[config.mk]
export PLATFORM = asap7
export DESIGN_NAME = alu_unit
export DESIGN_NICKNAME = d
export VERILOG_FILES = /design/src/rtl/alu_pkg.sv /design/src/rtl/alu_mul_seq.sv /design/src/rtl/alu_unit.sv
export SDC_FILE = /design/constraint.sdc
export NUM_CORES = 1
export LEC_CHECK = 0
export BUFFER_PORTS_ARGS = -buffer_cell BUFx4_ASAP7_75t_R
export CAP_MARGIN = 5
export CORE_MARGIN = 1
export CORE_UTILIZATION = 55
export CORNER = TC
export DETAILED_ROUTE_END_ITERATION = 10
export PLACE_DENSITY = 0.89
export SETUP_SLACK_MARGIN = 30.0
export SYNTH_ARGS = -nofsm -noshare
export SYNTH_HDL_FRONTEND = slang
export SYNTH_SLANG_ARGS = --single-unit
export TNS_END_PERCENT = 30
[constraint.sdc]
# times in ps, capacitances in fF
create_clock -name clk -period 495 [get_ports clk]
set_input_delay 74.25 -clock clk [delete_from_list [all_inputs] [get_ports clk]]
set_output_delay 74.25 -clock clk [all_outputs]
set_load 1 [all_outputs]
[src/rtl/alu_pkg.sv]
// +--------------------------------------------------------------------+
// | alu_pkg : opcodes, FSM state encoding and default datapath width    |
// | Revision: 1.0                                                       |
// +--------------------------------------------------------------------+
`default_nettype none

package alu_pkg;

  localparam int ALU_WIDTH = 8;

  localparam logic [2:0] OP_ADD = 3'b000;
  localparam logic [2:0] OP_SUB = 3'b001;
  localparam logic [2:0] OP_AND = 3'b010;
  localparam logic [2:0] OP_OR  = 3'b011;
  localparam logic [2:0] OP_XOR = 3'b100;
  localparam logic [2:0] OP_SHL = 3'b101;
  localparam logic [2:0] OP_SHR = 3'b110;
  localparam logic [2:0] OP_MUL = 3'b111;

  typedef enum logic [0:0] {
    ST_IDLE = 1'b0,
    ST_MUL  = 1'b1
  } alu_state_e;

endpackage

`default_nettype wire

[src/rtl/alu_mul_seq.sv]
// +--------------------------------------------------------------------+
// | alu_mul_seq : shift-add multiply engine, one iteration per i_step   |
// | Revision: 1.0                                                       |
// +--------------------------------------------------------------------+
`default_nettype none

module alu_mul_seq #(
  parameter int WIDTH      = 8,
  parameter int MUL_CYCLES = WIDTH
) (
  input  logic               clk,
  input  logic               rst,
  input  logic               i_load,
  input  logic               i_step,
  input  logic [WIDTH-1:0]   i_a,
  input  logic [WIDTH-1:0]   i_b,
  output logic               o_step_done,
  output logic [2*WIDTH-1:0] o_product
);

  localparam int CW = $clog2(MUL_CYCLES + 1);

  logic [2*WIDTH-1:0] r_mcand;
  logic [WIDTH-1:0]   r_mplier;
  logic [2*WIDTH-1:0] r_acc;
  logic [CW-1:0]      r_count;
  logic [2*WIDTH-1:0] w_acc_next;

  // The product is taken from the accumulator value this step produces,
  // so the owner can write its result on the same edge as the last add.
  assign w_acc_next  = r_mplier[0] ? (r_acc + r_mcand) : r_acc;
  assign o_product   = w_acc_next;
  assign o_step_done = i_step && (r_count == CW'(MUL_CYCLES - 1));

  always_ff @(posedge clk) begin
    if (rst) begin
      r_mcand  <= '0;
      r_mplier <= '0;
      r_acc    <= '0;
      r_count  <= '0;
    end else if (i_load) begin
      r_mcand  <= {{WIDTH{1'b0}}, i_a};
      r_mplier <= i_b;
      r_acc    <= '0;
      r_count  <= '0;
    end else if (i_step) begin
      r_acc    <= w_acc_next;
      r_mcand  <= r_mcand << 1;
      r_mplier <= r_mplier >> 1;
      r_count  <= r_count + CW'(1);
    end
  end

endmodule

`default_nettype wire

[src/rtl/alu_unit.sv]
// +--------------------------------------------------------------------+
// | alu_unit : single-cycle ALU with optional multi-cycle shift-add MUL |
// | Build option: define ALU_MUL_EN to build the sequential multiplier. |
// | Revision: 1.0                                                       |
// +--------------------------------------------------------------------+
`default_nettype none

module alu_unit
  import alu_pkg::*;
#(
  parameter int WIDTH      = ALU_WIDTH,
  parameter int MUL_CYCLES = WIDTH
) (
  input  logic             clk,
  input  logic             rst,
  input  logic [WIDTH-1:0] a_in,
  input  logic [WIDTH-1:0] b_in,
  input  logic [2:0]       op,
  input  logic             start,
  input  logic             out_en,
  output logic [WIDTH-1:0] bus_out,
  output logic [WIDTH-1:0] result,
  output logic             carry,
  output logic             zero,
  output logic             busy,
  output logic             done
);

  logic [WIDTH-1:0] r_result;
  logic             r_carry;
  logic             r_zero;
  logic             r_done;
  logic [WIDTH-1:0] w_alu_res;
  logic             w_alu_carry;

  assign result  = r_result;
  assign carry   = r_carry;
  assign zero    = r_zero;
  assign done    = r_done;
  assign bus_out = out_en ? r_result : '0;

  // Opcode 111 falls to the default arm: pass-through when MUL is not built.
  always_comb begin
    w_alu_res   = a_in;
    w_alu_carry = 1'b0;
    case (op)
      OP_ADD:  {w_alu_carry, w_alu_res} = {1'b0, a_in} + {1'b0, b_in};
      OP_SUB: begin
        w_alu_res   = a_in - b_in;
        w_alu_carry = (a_in >= b_in);
      end
      OP_AND:  w_alu_res = a_in & b_in;
      OP_OR:   w_alu_res = a_in | b_in;
      OP_XOR:  w_alu_res = a_in ^ b_in;
      OP_SHL: begin
        w_alu_res   = {a_in[WIDTH-2:0], 1'b0};
        w_alu_carry = a_in[WIDTH-1];
      end
      OP_SHR: begin
        w_alu_res   = {1'b0, a_in[WIDTH-1:1]};
        w_alu_carry = a_in[0];
      end
      default: begin
        w_alu_res   = a_in;
        w_alu_carry = 1'b0;
      end
    endcase
  end

`ifdef ALU_MUL_EN
  alu_state_e         r_state;
  logic               r_busy;
  logic               w_load;
  logic               w_step;
  logic               w_step_done;
  logic [2*WIDTH-1:0] w_product;

  assign busy   = r_busy;
  assign w_load = (r_state == ST_IDLE) && start && (op == OP_MUL);
  assign w_step = (r_state == ST_MUL);

  alu_mul_seq #(
    .WIDTH      (WIDTH),
    .MUL_CYCLES (MUL_CYCLES)
  ) u_mul_seq (
    .clk         (clk),
    .rst         (rst),
    .i_load      (w_load),
    .i_step      (w_step),
    .i_a         (a_in),
    .i_b         (b_in),
    .o_step_done (w_step_done),
    .o_product   (w_product)
  );

  always_ff @(posedge clk) begin
    if (rst) begin
      r_state  <= ST_IDLE;
      r_busy   <= 1'b0;
      r_done   <= 1'b0;
      r_result <= '0;
      r_carry  <= 1'b0;
      r_zero   <= 1'b0;
    end else begin
      r_done <= 1'b0;
      case (r_state)
        ST_IDLE: begin
          if (start && (op == OP_MUL)) begin
            r_busy  <= 1'b1;
            r_state <= ST_MUL;
          end else if (start) begin
            r_result <= w_alu_res;
            r_carry  <= w_alu_carry;
            r_zero   <= (w_alu_res == '0);
            r_done   <= 1'b1;
          end
        end
        ST_MUL: begin
          if (w_step_done) begin
            r_result <= w_product[WIDTH-1:0];
            r_carry  <= |w_product[2*WIDTH-1:WIDTH];
            r_zero   <= (w_product[WIDTH-1:0] == '0);
            r_busy   <= 1'b0;
            r_done   <= 1'b1;
            r_state  <= ST_IDLE;
          end
        end
        default: r_state <= ST_IDLE;
      endcase
    end
  end
`else
  logic w_unused_mul_cycles;

  assign busy                = 1'b0;
  assign w_unused_mul_cycles = ^MUL_CYCLES;

  always_ff @(posedge clk) begin
    if (rst) begin
      r_done   <= 1'b0;
      r_result <= '0;
      r_carry  <= 1'b0;
      r_zero   <= 1'b0;
    end else begin
      r_done <= start;
      if (start) begin
        r_result <= w_alu_res;
        r_carry  <= w_alu_carry;
        r_zero   <= (w_alu_res == '0);
      end
    end
  end
`endif

endmodule

`default_nettype wire

==> report_table.html, run 1 <==
<table>
<tr><th>Metric</th><th>Value</th></tr>
<tr><th colspan="2">Run status</th></tr>
<tr><td>Outcome</td><td>finished, final reports clean</td></tr>
<tr><th colspan="2">Power and ir drop</th></tr>
<tr><td>Power Total</td><td>0.000117 W</td></tr>
<tr><td>Leakage power</td><td>26.1 nW</td></tr>
<tr><td>Total power divided by cell area</td><td>3580 nW/um2</td></tr>
<tr><td>Worst vdd rail ir drop</td><td>0.000621 V</td></tr>
<tr><th colspan="2">Floorplan</th></tr>
<tr><td>Initial Util</td><td>56.7%</td></tr>
<tr><td>Die Area</td><td>between 80 and 90 um2</td></tr>
<tr><td>Core area</td><td>50.0 um2</td></tr>
<tr><td>Vertical die dimension</td><td>9.18 um</td></tr>
<tr><td>Width of the die</td><td>9.18 um</td></tr>
<tr><td>Placement row count</td><td>26</td></tr>
<tr><td>Boundary Pins</td><td>43</td></tr>
<tr><th colspan="2">Setup path</th></tr>
<tr><td>Critical path cell sequence</td><td>BUFx4 -&gt; AND2x2 -&gt; FAx1 -&gt; INVx1 -&gt; FAx1 -&gt; INVx1 -&gt; MAJx2 -&gt; MAJx2 -&gt; AO21x1 -&gt; XNOR2x2 -&gt; AO221x1 -&gt; AOI21x1 -&gt; AO31x2</td></tr>
<tr><td>Data arrival time of the critical path</td><td>about 400 ps</td></tr>
<tr><td>Required arrival time at the worst endpoint</td><td>523 ps</td></tr>
<tr><td>Startpoint type of the worst setup path</td><td>input pin</td></tr>
<tr><td>CP max stage delay</td><td>around 32 ps</td></tr>
<tr><td>Endpoint type of the worst setup path</td><td>register</td></tr>
<tr><td>Largest fanout on the critical path</td><td>6</td></tr>
<tr><td>R2R cell count</td><td>3</td></tr>
<tr><td>Critical Path Slowest Stage Cell</td><td>MAJx2_ASAP7_75t_R</td></tr>
<tr><td>Worst setup path class</td><td>in2reg</td></tr>
<tr><th colspan="2">Timing</th></tr>
<tr><td>Max transition margin</td><td>72.3%</td></tr>
<tr><td>Sum Neg Setup Slack</td><td>0 ps</td></tr>
<tr><td>FMAX</td><td>2680 MHz</td></tr>
<tr><td>Minimum hold slack</td><td>53.6 ps</td></tr>
<tr><td>Hold Fails Final Rpt</td><td>0</td></tr>
<tr><td>Clk_skew</td><td>0 ps</td></tr>
<tr><td>Max-slew violations</td><td>0</td></tr>
<tr><td>Total setup violations reported at the end of the flow</td><td>0</td></tr>
<tr><td>Part of the cycle the worst path needs</td><td>between 70% and 80%</td></tr>
<tr><td>Worst-Margin Slew</td><td>just under 90 ps</td></tr>
<tr><td>Setup repair after global routing missed its margin</td><td>false</td></tr>
<tr><td>Crit path time final</td><td>373 ps</td></tr>
<tr><th colspan="2">Logic synthesis</th></tr>
<tr><td>Synthesized cell area</td><td>between 20 and 30 um2</td></tr>
<tr><td>Flop and latch count out of synthesis</td><td>11</td></tr>
<tr><td>Synth top area share</td><td>a little under an eighth</td></tr>
<tr><td>Top post-synthesis cells by area</td><td>DFFHQNx1_ASAP7_75t_R 11%, AND2x2_ASAP7_75t_R 8.3%, MAJx2_ASAP7_75t_R 7.4%</td></tr>
<tr><td>Async S/R FF share, synth</td><td>0%</td></tr>
<tr><td>Post-synth top flop</td><td>DFFHQNx1_ASAP7_75t_R</td></tr>
<tr><td>Number of different library cells in the post-synthesis netlist</td><td>40</td></tr>
<tr><td>Synthesized area per cell</td><td>0.111 um2</td></tr>
<tr><td>Number of nets produced by synthesis</td><td>282</td></tr>
<tr><td>Share of synthesized area occupied by flip-flops and latches</td><td>11.3%</td></tr>
<tr><td>Synthesis Warnings</td><td>1</td></tr>
<tr><td>Post-synthesis cell count</td><td>256</td></tr>
<tr><td>Cell type with the highest aggregate area in the netlist</td><td>DFFHQNx1_ASAP7_75t_R</td></tr>
<tr><th colspan="2">Global routing</th></tr>
<tr><td>Overall global routing resource usage</td><td>8.58%</td></tr>
<tr><td>Largest net degree at the start of global routing</td><td>28</td></tr>
<tr><td>Overflow after GRT</td><td>0</td></tr>
<tr><td>Global-route wire length before repair</td><td>approximately 980 um</td></tr>
<tr><td>Via count of the first global-routing pass</td><td>2173</td></tr>
<tr><th colspan="2">Placed design</th></tr>
<tr><td>Placed cell area</td><td>roughly 32 um2</td></tr>
<tr><td>Cell count after placement</td><td>~330</td></tr>
<tr><td>Count of port buffers added during placement</td><td>41</td></tr>
<tr><td>Routability congestion estimate from global placement</td><td>0.495</td></tr>
<tr><td>DP Wirelength</td><td>481 um</td></tr>
<tr><th colspan="2">Clocking</th></tr>
<tr><td>CTS tree</td><td>done</td></tr>
<tr><td>Clock root cell</td><td>BUFx2_ASAP7_75t_R</td></tr>
<tr><td>CTS H-Tree Depth</td><td>1</td></tr>
<tr><td>TritonCTS Buffers</td><td>3</td></tr>
<tr><td>Clock-pin slew reported for the worst setup and hold paths after clock tree synthesis</td><td>20 ps</td></tr>
<tr><td>Clock insertion delay at the later pin of the skew report</td><td>40 ps</td></tr>
<tr><td>Post-cts gate resize count</td><td>0</td></tr>
<tr><td>Buffer levels on the longest clock path</td><td>2</td></tr>
<tr><td>Number of clock sinks</td><td>11</td></tr>
<tr><td>Number of buffers inserted by post-CTS setup repair</td><td>0</td></tr>
<tr><td>Post-CTS Hold Buffers</td><td>0</td></tr>
<tr><th colspan="2">Finish</th></tr>
<tr><td>Antenna Cells</td><td>0</td></tr>
<tr><td>Filler instances</td><td>294</td></tr>
<tr><td>Post-Layout Cell Count</td><td>approximately 340</td></tr>
<tr><td>Area of the multi-input gates</td><td>~22 um2</td></tr>
<tr><td>NumNets Final</td><td>312</td></tr>
<tr><td>Share of post-route cells with drive strength above 1</td><td>47.7%</td></tr>
<tr><td>Finished Cell Area</td><td>32.7 um2</td></tr>
<tr><td>Register cell area after layout</td><td>3.21 um2</td></tr>
<tr><td>P&amp;R area growth vs syn</td><td>15.2%</td></tr>
<tr><th colspan="2">Drt</th></tr>
<tr><td>Number of detailed-route iterations in the first pass</td><td>4</td></tr>
<tr><td>Count of unresolved DRC violations after routing</td><td>0</td></tr>
<tr><td>Initial DRC Count</td><td>65</td></tr>
<tr><td>Via-per-instance ratio</td><td>roughly 7.2</td></tr>
<tr><td>Total wire length</td><td>588 um</td></tr>
<tr><td>WL per Instance</td><td>approximately 1.7 um</td></tr>
<tr><td>Routed vias</td><td>about 2400</td></tr>
<tr><td>Residual antenna-violating net count after detailed routing</td><td>0</td></tr>
<tr><th colspan="2">Run</th></tr>
<tr><td>Max Cap Viol</td><td>0</td></tr>
<tr><th colspan="2">Worst hold path</th></tr>
<tr><td>Worst hold path type</td><td>in2reg</td></tr>
<tr><td>Hold path depth</td><td>2</td></tr>
</table>
## registers in the layout, summed over array words and instances (netlist names)
| register | cells |
|---|---|
| carry | 1 |
| done | 1 |
| result | 8 |
| zero | 1 |
## critical path: cells and delay by family
| family | cells | cell delay (ps) |
|---|---|---|
| fa+ha+maj | 4 | 112 |
| compound gates | 4 | 98 |
| buf+inv | 3 | 67 |
| xor+xnor | 1 | 25 |
| simple gates | 1 | 24 |
## cells by family (layout without fill, tap and decap cells)
kind of cell	count (synthesis)	in the layout	share of synthesized area, %
xor gates and xnor gates	13	13	7.45
and+or+nand+nor	87	87	28.0
DFF	11	11	11.3
adders and majority gates	19	19	9.55
other	1	1	0.154
AOI/OAI and AO/OA	73	73	31.8
buffers and inverters	52	81	11.7
## metrics by stage
stage | util [%] | setup slack [ps]
finish | 65.3 | 122
global route | 65.3 | 108
CTS | 65.3 | 121
detailed placement | 64.7 | 74.2
global placement | 64.7 | 77.3
floorplan | - | 114
## placed cells by master, fill, tap and decap left out, drive strengths merged, types with 2 or more instances in the layout
cell,netlist,routed
FA,3,3
NAND2,17,17
MAJ,16,16
DFFHQN,11,11
AO31,2,2
AOI21,6,6
OAI22,3,3
AOI22,2,2
AND3,4,4
AO21,15,15
OR2,6,6
AO22,3,3
AO32,4,4
INV,36,36
AO221,7,7
AOI211,3,3
OR4,3,3
XNOR2,11,11
OA33,2,2
OAI21,4,4
BUF,16,45
AND2,27,27
AND4,2,2
XOR2,2,2
NOR2,11,11
OR3,13,13
NOR3,2,2
OA21,5,5
OA211,15,15
## where the power goes
part	internal [W]	switching (W)	total (W)
Clock	0.00000817	0.00000828	0.0000164
Sequential	0.0000285	0.00000103	0.0000296
Combinational	0.0000369	0.0000341	0.0000710
## synthesized netlist by cell type, drive strengths merged, types with 2 or more instances
library cell	instances
XOR2	2
OAI21	4
OR3	13
OR2	6
AOI22	2
MAJ	16
AND3	4
AO21	15
AO221	7
BUF	16
DFFHQN	11
OA211	15
NAND2	17
OA21	5
AND4	2
AO22	3
OR4	3
NOR2	11
AO31	2
OAI22	3
FA	3
OA33	2
NOR3	2
INV	36
AOI211	3
XNOR2	11
AND2	27
AOI21	6
AO32	4
## worst paths after layout
kind,start,to,slack (ps)
max,b_in[0],zero,122
min,rst,result[7],54
max reg2reg,zero,zero,364
min reg2reg,result[2],result[2],60
## metal layers
metal | share of wire, % | up-vias | wire, um | track usage, %
M2 | 36 | 1248 | 214 | 19.7
M6 | 0 | 0 | 0 | 0
M5 | 3.7 | 0 | 22 | 2.65
M3 | 49 | 188 | 291 | 17.5
M4 | 10 | 30 | 59 | 1.53
M7 | 0 | - | 0 | 0
M1 | - | 944 | - | -
## layout make-up
class                   count  area share, %
multi-input cells         192           66.7
repair buffers             41           12.8
flip-flops and latches     11           9.81
inverters                  36           5.00
well taps                  52           4.64
clock buffers               4          0.892
tie cells                   1          0.134
Power figures use the tool's default switching activity.
==> run 2, diff against run 1 <==
--- a/config.mk
+++ b/config.mk
@@ -8,10 +8,10 @@
 export BUFFER_PORTS_ARGS = -buffer_cell BUFx4_ASAP7_75t_R
 export CAP_MARGIN = 5
 export CORE_MARGIN = 1
-export CORE_UTILIZATION = 55
+export CORE_UTILIZATION = 51
 export CORNER = TC
 export DETAILED_ROUTE_END_ITERATION = 10
-export PLACE_DENSITY = 0.89
+export PLACE_DENSITY = 0.87
 export SETUP_SLACK_MARGIN = 30.0
 export SYNTH_ARGS = -nofsm -noshare
 export SYNTH_HDL_FRONTEND = slang
==> constraint.sdc (replaced) <==
# times in ps, capacitances in fF
create_clock -name clk -period 330 [get_ports clk]
set_input_delay 49.5 -clock clk [delete_from_list [all_inputs] [get_ports clk]]
set_output_delay 49.5 -clock clk [all_outputs]
set_load 1 [all_outputs]
==> report_table.html, run 2 (same netlist as run 1, synthesis figures left out) <==
<table>
<tr><th>Metric</th><th>Value</th></tr>
<tr><th colspan="2">Run status</th></tr>
<tr><td>Outcome</td><td>finished, final reports clean</td></tr>
<tr><th colspan="2">Floorplan</th></tr>
<tr><td>Initial Util</td><td>52.6%</td></tr>
<tr><td>Die Area</td><td>89.5 um2</td></tr>
<tr><td>Placement row count</td><td>27</td></tr>
<tr><td>Width of the die</td><td>9.46 um</td></tr>
<tr><td>Boundary Pins</td><td>43</td></tr>
<tr><td>Vertical die dimension</td><td>between 9 and 10 um</td></tr>
<tr><td>Core area</td><td>53.9 um2</td></tr>
<tr><th colspan="2">Placed design</th></tr>
<tr><td>Routability congestion estimate from global placement</td><td>around 0.5</td></tr>
<tr><td>Cell count after placement</td><td>359</td></tr>
<tr><td>Minimum setup slack after placement</td><td>-59.0 ps</td></tr>
<tr><td>Count of port buffers added during placement</td><td>41</td></tr>
<tr><td>DP Wirelength</td><td>529 um</td></tr>
<tr><th colspan="2">Clocking</th></tr>
<tr><td>TritonCTS Buffers</td><td>3</td></tr>
<tr><td>Clock-pin slew reported for the worst setup and hold paths after clock tree synthesis</td><td>21 ps</td></tr>
<tr><td>Buffer levels on the longest clock path</td><td>2</td></tr>
<tr><td>Clock root cell</td><td>BUFx2_ASAP7_75t_R</td></tr>
<tr><td>Clock insertion delay at the later pin of the skew report</td><td>40 ps</td></tr>
<tr><td>Number of clock sinks</td><td>11</td></tr>
<tr><td>CTS tree</td><td>done</td></tr>
<tr><td>CTS H-Tree Depth</td><td>1</td></tr>
<tr><td>Post-CTS Hold Buffers</td><td>0</td></tr>
<tr><th colspan="2">Drt</th></tr>
<tr><td>Routed M2 length</td><td>210 um</td></tr>
<tr><td>Initial DRC Count</td><td>63</td></tr>
<tr><td>Routed vias</td><td>2572</td></tr>
<tr><td>Residual antenna-violating net count after detailed routing</td><td>0</td></tr>
<tr><td>Count of unresolved DRC violations after routing</td><td>0</td></tr>
<tr><td>Total wire length</td><td>642 um</td></tr>
<tr><td>Number of detailed-route iterations in the first pass</td><td>3</td></tr>
<tr><td>M4 WL</td><td>88 um</td></tr>
<tr><td>WL per Instance</td><td>1.76 um</td></tr>
<tr><td>Routed wl M3</td><td>around 320 um</td></tr>
<tr><td>Via-per-instance ratio</td><td>7.05</td></tr>
<tr><th colspan="2">Timing</th></tr>
<tr><td>FMAX</td><td>slightly above 3000 MHz</td></tr>
<tr><td>Sum Neg Setup Slack</td><td>0 ps</td></tr>
<tr><td>Max transition margin</td><td>about 70%</td></tr>
<tr><td>Min setup slack post-route</td><td>~4.3 ps</td></tr>
<tr><td>Part of the cycle the worst path needs</td><td>98.7%</td></tr>
<tr><td>Setup repair after global routing missed its margin</td><td>true</td></tr>
<tr><td>Crit path time final</td><td>326 ps</td></tr>
<tr><td>Total setup violations reported at the end of the flow</td><td>0</td></tr>
<tr><td>Worst-Margin Slew</td><td>92.6 ps</td></tr>
<tr><td>Hold Fails Final Rpt</td><td>0</td></tr>
<tr><td>Clk_skew</td><td>0 ps</td></tr>
<tr><td>Max-slew violations</td><td>0</td></tr>
<tr><th colspan="2">Worst hold path</th></tr>
<tr><td>Worst hold path type</td><td>in2reg</td></tr>
<tr><th colspan="2">Global routing</th></tr>
<tr><td>Via count of the first global-routing pass</td><td>between 2000 and 2500</td></tr>
<tr><td>Global-route wire length before repair</td><td>1050 um</td></tr>
<tr><td>Most used routing layer</td><td>M3</td></tr>
<tr><td>M2 global-route usage</td><td>between 10% and 20%</td></tr>
<tr><td>Overall global routing resource usage</td><td>8.83%</td></tr>
<tr><td>M4 layer usage reported by global route</td><td>1.90%</td></tr>
<tr><td>Largest net degree at the start of global routing</td><td>19</td></tr>
<tr><td>Routing usage on M3</td><td>19.0%</td></tr>
<tr><td>Overflow after GRT</td><td>0</td></tr>
<tr><th colspan="2">Finish</th></tr>
<tr><td>NumNets Final</td><td>between 300 and 400</td></tr>
<tr><td>Post-Layout Cell Count</td><td>365</td></tr>
<tr><td>Leading cell types in the layout, fill and taps excluded</td><td>39 x BUFx4_ASAP7_75t_R, 31 x INVx1_ASAP7_75t_R, 26 x AND2x2_ASAP7_75t_R, 21 x BUFx3_ASAP7_75t_R, 17 x NAND2x1_ASAP7_75t_R</td></tr>
<tr><td>Leading cell type in the layout, fill and taps excluded</td><td>BUFx4_ASAP7_75t_R</td></tr>
<tr><td>Final core utilization</td><td>66.0%</td></tr>
<tr><td>Antenna Cells</td><td>0</td></tr>
<tr><td>Share of post-route cells with drive strength above 1</td><td>52.4%</td></tr>
<tr><td>P&amp;R area growth vs syn</td><td>25.4%</td></tr>
<tr><td>Max FFs per register</td><td>8</td></tr>
<tr><th colspan="2">Setup path</th></tr>
<tr><td>Endpoint type of the worst setup path</td><td>register</td></tr>
<tr><td>Startpoint type of the worst setup path</td><td>input pin</td></tr>
<tr><td>Largest fanout on the critical path</td><td>2</td></tr>
<tr><td>Worst setup path class</td><td>in2reg</td></tr>
<tr><td>Data arrival time of the critical path</td><td>354 ps</td></tr>
<tr><td>Required arrival time at the worst endpoint</td><td>359 ps</td></tr>
<tr><th colspan="2">Power and ir drop</th></tr>
<tr><td>Leakage power</td><td>about 30 nW</td></tr>
<tr><td>Worst vdd rail ir drop</td><td>0.000869 V</td></tr>
<tr><td>Total power divided by cell area</td><td>5280 nW/um2</td></tr>
<tr><th colspan="2">Run</th></tr>
<tr><td>Max Cap Viol</td><td>0</td></tr>
</table>
[run 2: changes by cell type in the layout (fill, tap and decap cells not counted), sizes merged]
cell and delta:
BUF +26
[run 2: final cells by class]
cell class	instances	area, um2
flip-flops and latches	11	3.21
inverters	36	1.65
tie cells	1	0.0437
fillers	279	18.3
repair buffers	67	6.95
multi-input cells	192	21.9
well taps	54	1.57
clock buffers	4	0.292
[run 2: metrics by stage]
stage	hold WS (ps)	cell area, um2	power, W
after floorplan	45.2	28.4	0.000131
after global placement	59.8	34.8	0.000160
after detailed placement	59.5	34.8	0.000161
after CTS	28.7	35.4	0.000186
after global routing	28.0	35.6	0.000194
final	28.6	35.6	0.000188
[run 2: timing repair]
item / 4_1_cts / 5_1_grt
endpoints found under the setup margin: 5 / 5
setup buffers: 1 / 1
gates cloned: 0 / 0
gates resized for setup: 5 / 3
pin swaps: 11 / 19
[run 2: final timing paths]
check | from | to | slack [ps] | cells after the start
worst min-delay path | rst | result[7] | 29 | 2
worst min register to register | result[2] | result[2] | 60 | 1
worst max-delay path | a_in[0] | zero | 4 | 13
worst max register to register | zero | zero | 198 | 3
[run 2: power by group]
part / total [W] / switching, W / internal, W
registers: 0.0000443 / 0.00000149 / 0.0000428
logic: 0.000119 / 0.0000542 / 0.0000644
clock network: 0.0000252 / 0.0000129 / 0.0000123
[run 2: critical path, stage by stage]
cell                 delay [ps]
BUFx12f_ASAP7_75t_R          13
AND2x4_ASAP7_75t_R           19
FAx1_ASAP7_75t_R             26
INVx1_ASAP7_75t_R            21
FAx1_ASAP7_75t_R             24
INVx1_ASAP7_75t_R            21
MAJx2_ASAP7_75t_R            31
MAJx2_ASAP7_75t_R            27
AO21x1_ASAP7_75t_R           23
XNOR2x2_ASAP7_75t_R          26
AO221x1_ASAP7_75t_R          30
AOI21x1_ASAP7_75t_R          19
AO31x2_ASAP7_75t_R           24
[run 2: layer usage]
layer,part of all wire (%),up-vias
M1,-,995
M2,33,1342
M3,50,214
M4,14,21
M5,3.0,0
M6,0,0
M7,0,-
==> run 3, diff against run 2 <==
--- a/config.mk
+++ b/config.mk
@@ -5,7 +5,7 @@
 export SDC_FILE = /design/constraint.sdc
 export NUM_CORES = 1
 export LEC_CHECK = 0
-export BUFFER_PORTS_ARGS = -buffer_cell BUFx4_ASAP7_75t_R
+export BUFFER_PORTS_ARGS = -buffer_cell BUFx2_ASAP7_75t_R
 export CAP_MARGIN = 5
 export CORE_MARGIN = 1
 export CORE_UTILIZATION = 51
==> report_table.html, run 3 (same netlist as run 1, synthesis figures left out) <==
<table>
<tr><th>Metric</th><th>Value</th></tr>
<tr><th colspan="2">Global routing</th></tr>
<tr><td>Overall global routing resource usage</td><td>under 10%</td></tr>
<tr><td>Routing usage on M3</td><td>19.0%</td></tr>
<tr><td>Via count of the first global-routing pass</td><td>2408</td></tr>
<tr><td>Most used routing layer</td><td>M2</td></tr>
<tr><td>Largest net degree at the start of global routing</td><td>18</td></tr>
<tr><td>M4 layer usage reported by global route</td><td>under 10%</td></tr>
<tr><td>M2 global-route usage</td><td>between 15 and 20%</td></tr>
<tr><td>Global-route wire length before repair</td><td>1050 um</td></tr>
<tr><td>Overflow after GRT</td><td>0</td></tr>
<tr><th colspan="2">Finish</th></tr>
<tr><td>Share of post-route cells with drive strength above 1</td><td>a little over half</td></tr>
<tr><td>Leading cell types in the layout, fill and taps excluded</td><td>43 x BUFx2_ASAP7_75t_R, 31 x INVx1_ASAP7_75t_R, 28 x BUFx3_ASAP7_75t_R, 26 x AND2x2_ASAP7_75t_R, 17 x NAND2x1_ASAP7_75t_R</td></tr>
<tr><td>NumNets Final</td><td>344</td></tr>
<tr><td>Antenna Cells</td><td>0</td></tr>
<tr><td>Final core utilization</td><td>65.0%</td></tr>
<tr><td>Leading cell type in the layout, fill and taps excluded</td><td>BUFx2_ASAP7_75t_R</td></tr>
<tr><td>Filler instances</td><td>269</td></tr>
<tr><td>P&amp;R area growth vs syn</td><td>23.4%</td></tr>
<tr><td>Max FFs per register</td><td>8</td></tr>
<tr><th colspan="2">Drt</th></tr>
<tr><td>Total wire length</td><td>636 um</td></tr>
<tr><td>Routed vias</td><td>2547</td></tr>
<tr><td>Routed M2 length</td><td>roughly 210 um</td></tr>
<tr><td>Routed wl M3</td><td>roughly 320 um</td></tr>
<tr><td>Count of unresolved DRC violations after routing</td><td>0</td></tr>
<tr><td>Residual antenna-violating net count after detailed routing</td><td>0</td></tr>
<tr><td>Via-per-instance ratio</td><td>6.87</td></tr>
<tr><td>Initial DRC Count</td><td>59</td></tr>
<tr><td>M4 WL</td><td>86 um</td></tr>
<tr><td>WL per Instance</td><td>1.71 um</td></tr>
<tr><td>Number of detailed-route iterations in the first pass</td><td>4</td></tr>
<tr><th colspan="2">Timing</th></tr>
<tr><td>Hold Fails Final Rpt</td><td>0</td></tr>
<tr><td>Max transition margin</td><td>70.6%</td></tr>
<tr><td>Worst-Margin Slew</td><td>approximately 94 ps</td></tr>
<tr><td>Crit path time final</td><td>roughly 320 ps</td></tr>
<tr><td>Max-slew violations</td><td>0</td></tr>
<tr><td>Clk_skew</td><td>0 ps</td></tr>
<tr><td>FMAX</td><td>3100 MHz</td></tr>
<tr><td>Part of the cycle the worst path needs</td><td>97.8%</td></tr>
<tr><td>Setup repair after global routing missed its margin</td><td>true</td></tr>
<tr><td>Total setup violations reported at the end of the flow</td><td>0</td></tr>
<tr><th colspan="2">Placed design</th></tr>
<tr><td>Routability congestion estimate from global placement</td><td>0.506</td></tr>
<tr><td>DP Wirelength</td><td>531 um</td></tr>
<tr><td>Count of port buffers added during placement</td><td>between 40 and 50</td></tr>
<tr><th colspan="2">Floorplan</th></tr>
<tr><td>Core area</td><td>53.9 um2</td></tr>
<tr><td>Die Area</td><td>between 80 and 90 um2</td></tr>
<tr><td>Vertical die dimension</td><td>9.46 um</td></tr>
<tr><td>Width of the die</td><td>9.46 um</td></tr>
<tr><td>Boundary Pins</td><td>43</td></tr>
<tr><td>Initial Util</td><td>52.6%</td></tr>
<tr><td>Placement row count</td><td>27</td></tr>
<tr><th colspan="2">Setup path</th></tr>
<tr><td>Data arrival time of the critical path</td><td>351 ps</td></tr>
<tr><td>FF-to-FF End</td><td>zero</td></tr>
<tr><td>Endpoint type of the worst setup path</td><td>register</td></tr>
<tr><td>R2R cell count</td><td>3</td></tr>
<tr><td>Startpoint type of the worst setup path</td><td>input pin</td></tr>
<tr><td>Worst setup path class</td><td>in2reg</td></tr>
<tr><td>Worst setup path start</td><td>a_in[0]</td></tr>
<tr><td>Required arrival time at the worst endpoint</td><td>about 360 ps</td></tr>
<tr><td>Worst reg-to-reg setup slack</td><td>199 ps</td></tr>
<tr><td>Largest fanout on the critical path</td><td>2</td></tr>
<tr><td>Critical register-to-register path startpoint</td><td>zero</td></tr>
<tr><th colspan="2">Clocking</th></tr>
<tr><td>Clock insertion delay at the later pin of the skew report</td><td>between 30 and 40 ps</td></tr>
<tr><td>CTS H-Tree Depth</td><td>1</td></tr>
<tr><td>CTS tree</td><td>done</td></tr>
<tr><td>TritonCTS Buffers</td><td>3</td></tr>
<tr><td>Clock root cell</td><td>BUFx2_ASAP7_75t_R</td></tr>
<tr><td>Buffer levels on the longest clock path</td><td>2</td></tr>
<tr><td>Number of clock sinks</td><td>11</td></tr>
<tr><td>Post-CTS Hold Buffers</td><td>0</td></tr>
<tr><td>Clock-pin slew reported for the worst setup and hold paths after clock tree synthesis</td><td>20 ps</td></tr>
<tr><th colspan="2">Power and ir drop</th></tr>
<tr><td>Leakage power</td><td>28.3 nW</td></tr>
<tr><td>Worst vdd rail ir drop</td><td>between 0.0009 and 0.001 V</td></tr>
<tr><td>Total power divided by cell area</td><td>5260 nW/um2</td></tr>
<tr><td>Power Total</td><td>0.000184 W</td></tr>
<tr><th colspan="2">Worst hold path</th></tr>
<tr><td>Hold path startpoint</td><td>rst</td></tr>
<tr><td>Hold path depth</td><td>2</td></tr>
<tr><td>Hold-critical path endpoint</td><td>result[7]</td></tr>
<tr><td>Worst hold path type</td><td>in2reg</td></tr>
<tr><th colspan="2">Run</th></tr>
<tr><td>Max Cap Viol</td><td>0</td></tr>
<tr><th colspan="2">Run status</th></tr>
<tr><td>Outcome</td><td>finished, final reports clean</td></tr>
</table>
run 3: cell types whose count changed in the layout (fill, tap and decap cells not counted), sizes merged:
| cell | before | now |
|---|---|---|
| BUF | 71 | 77 |
run 3: timing repair:
| action | CTS | global route |
|---|---|---|
| pin swaps | 15 | 22 |
| cloned | 0 | 0 |
| setup buffers | 2 | 1 |
| gates resized for setup | 7 | 4 |
| setup endpoints to repair | 5 | 5 |
run 3: critical path, stage by stage:
cell	delay, ps
BUFx12f_ASAP7_75t_R	13
AND2x4_ASAP7_75t_R	19
FAx1_ASAP7_75t_R	26
INVx1_ASAP7_75t_R	21
FAx1_ASAP7_75t_R	25
INVx1_ASAP7_75t_R	18
BUFx3_ASAP7_75t_R	22
XNOR2x1_ASAP7_75t_R	18
AO222x2_ASAP7_75t_R	43
AO31x2_ASAP7_75t_R	23
OR4x1_ASAP7_75t_R	37
NOR3x1_ASAP7_75t_R	15
AO31x2_ASAP7_75t_R	22
run 3: cell type report:
type / instances / area [um2] / area share [%]
flip-flops and latches: 11 / 3.21 / 9.16
inverters: 36 / 1.65 / 4.70
clock buffers: 4 / 0.292 / 0.832
well taps: 54 / 1.57 / 4.49
repair buffers: 73 / 6.40 / 18.3
tie cells: 1 / 0.0437 / 0.125
multi-input cells: 192 / 21.9 / 62.4
run 3: per-stage QoR:
step / instance area (um2) / setup WS [ps] / instances / hold WS (ps) / setup TNS [ps]
6_report: 35.0 / 7.28 / 371 / 25.3 / 0
5_1_grt: 35.0 / -1.86 / 371 / 25.9 / -1.86
4_1_cts: 34.7 / 6.53 / 370 / 26.4 / 0
3_5_place_dp: 34.0 / -53.3 / 364 / 62.0 / -214
3_3_place_gp: 34.0 / -48.8 / 364 / 59.8 / -184
2_1_floorplan: 28.4 / -23.2 / 256 / 45.2 / -51.8
run 3: per-layer routing:
metal  share of wire (%)  vias to the layer above
M7                     0                        -
M6                     0                        0
M5                   2.8                        0
M4                    14                       21
M3                    50                      195
M2                    34                     1323
M1                     -                     1008
run 3: power by group:
group	internal (W)	switching, W
combinational	0.0000607	0.0000543
clock	0.0000123	0.0000127
sequential	0.0000428	0.00000152
run 3: worst max-delay path by stage:
stage,to,slack (ps),cells past startpoint
finish,zero,7,13
global route,zero,-2,13
CTS,zero,7,13
detailed placement,zero,-53,13
global placement,zero,-49,13
floorplan,zero,-23,12
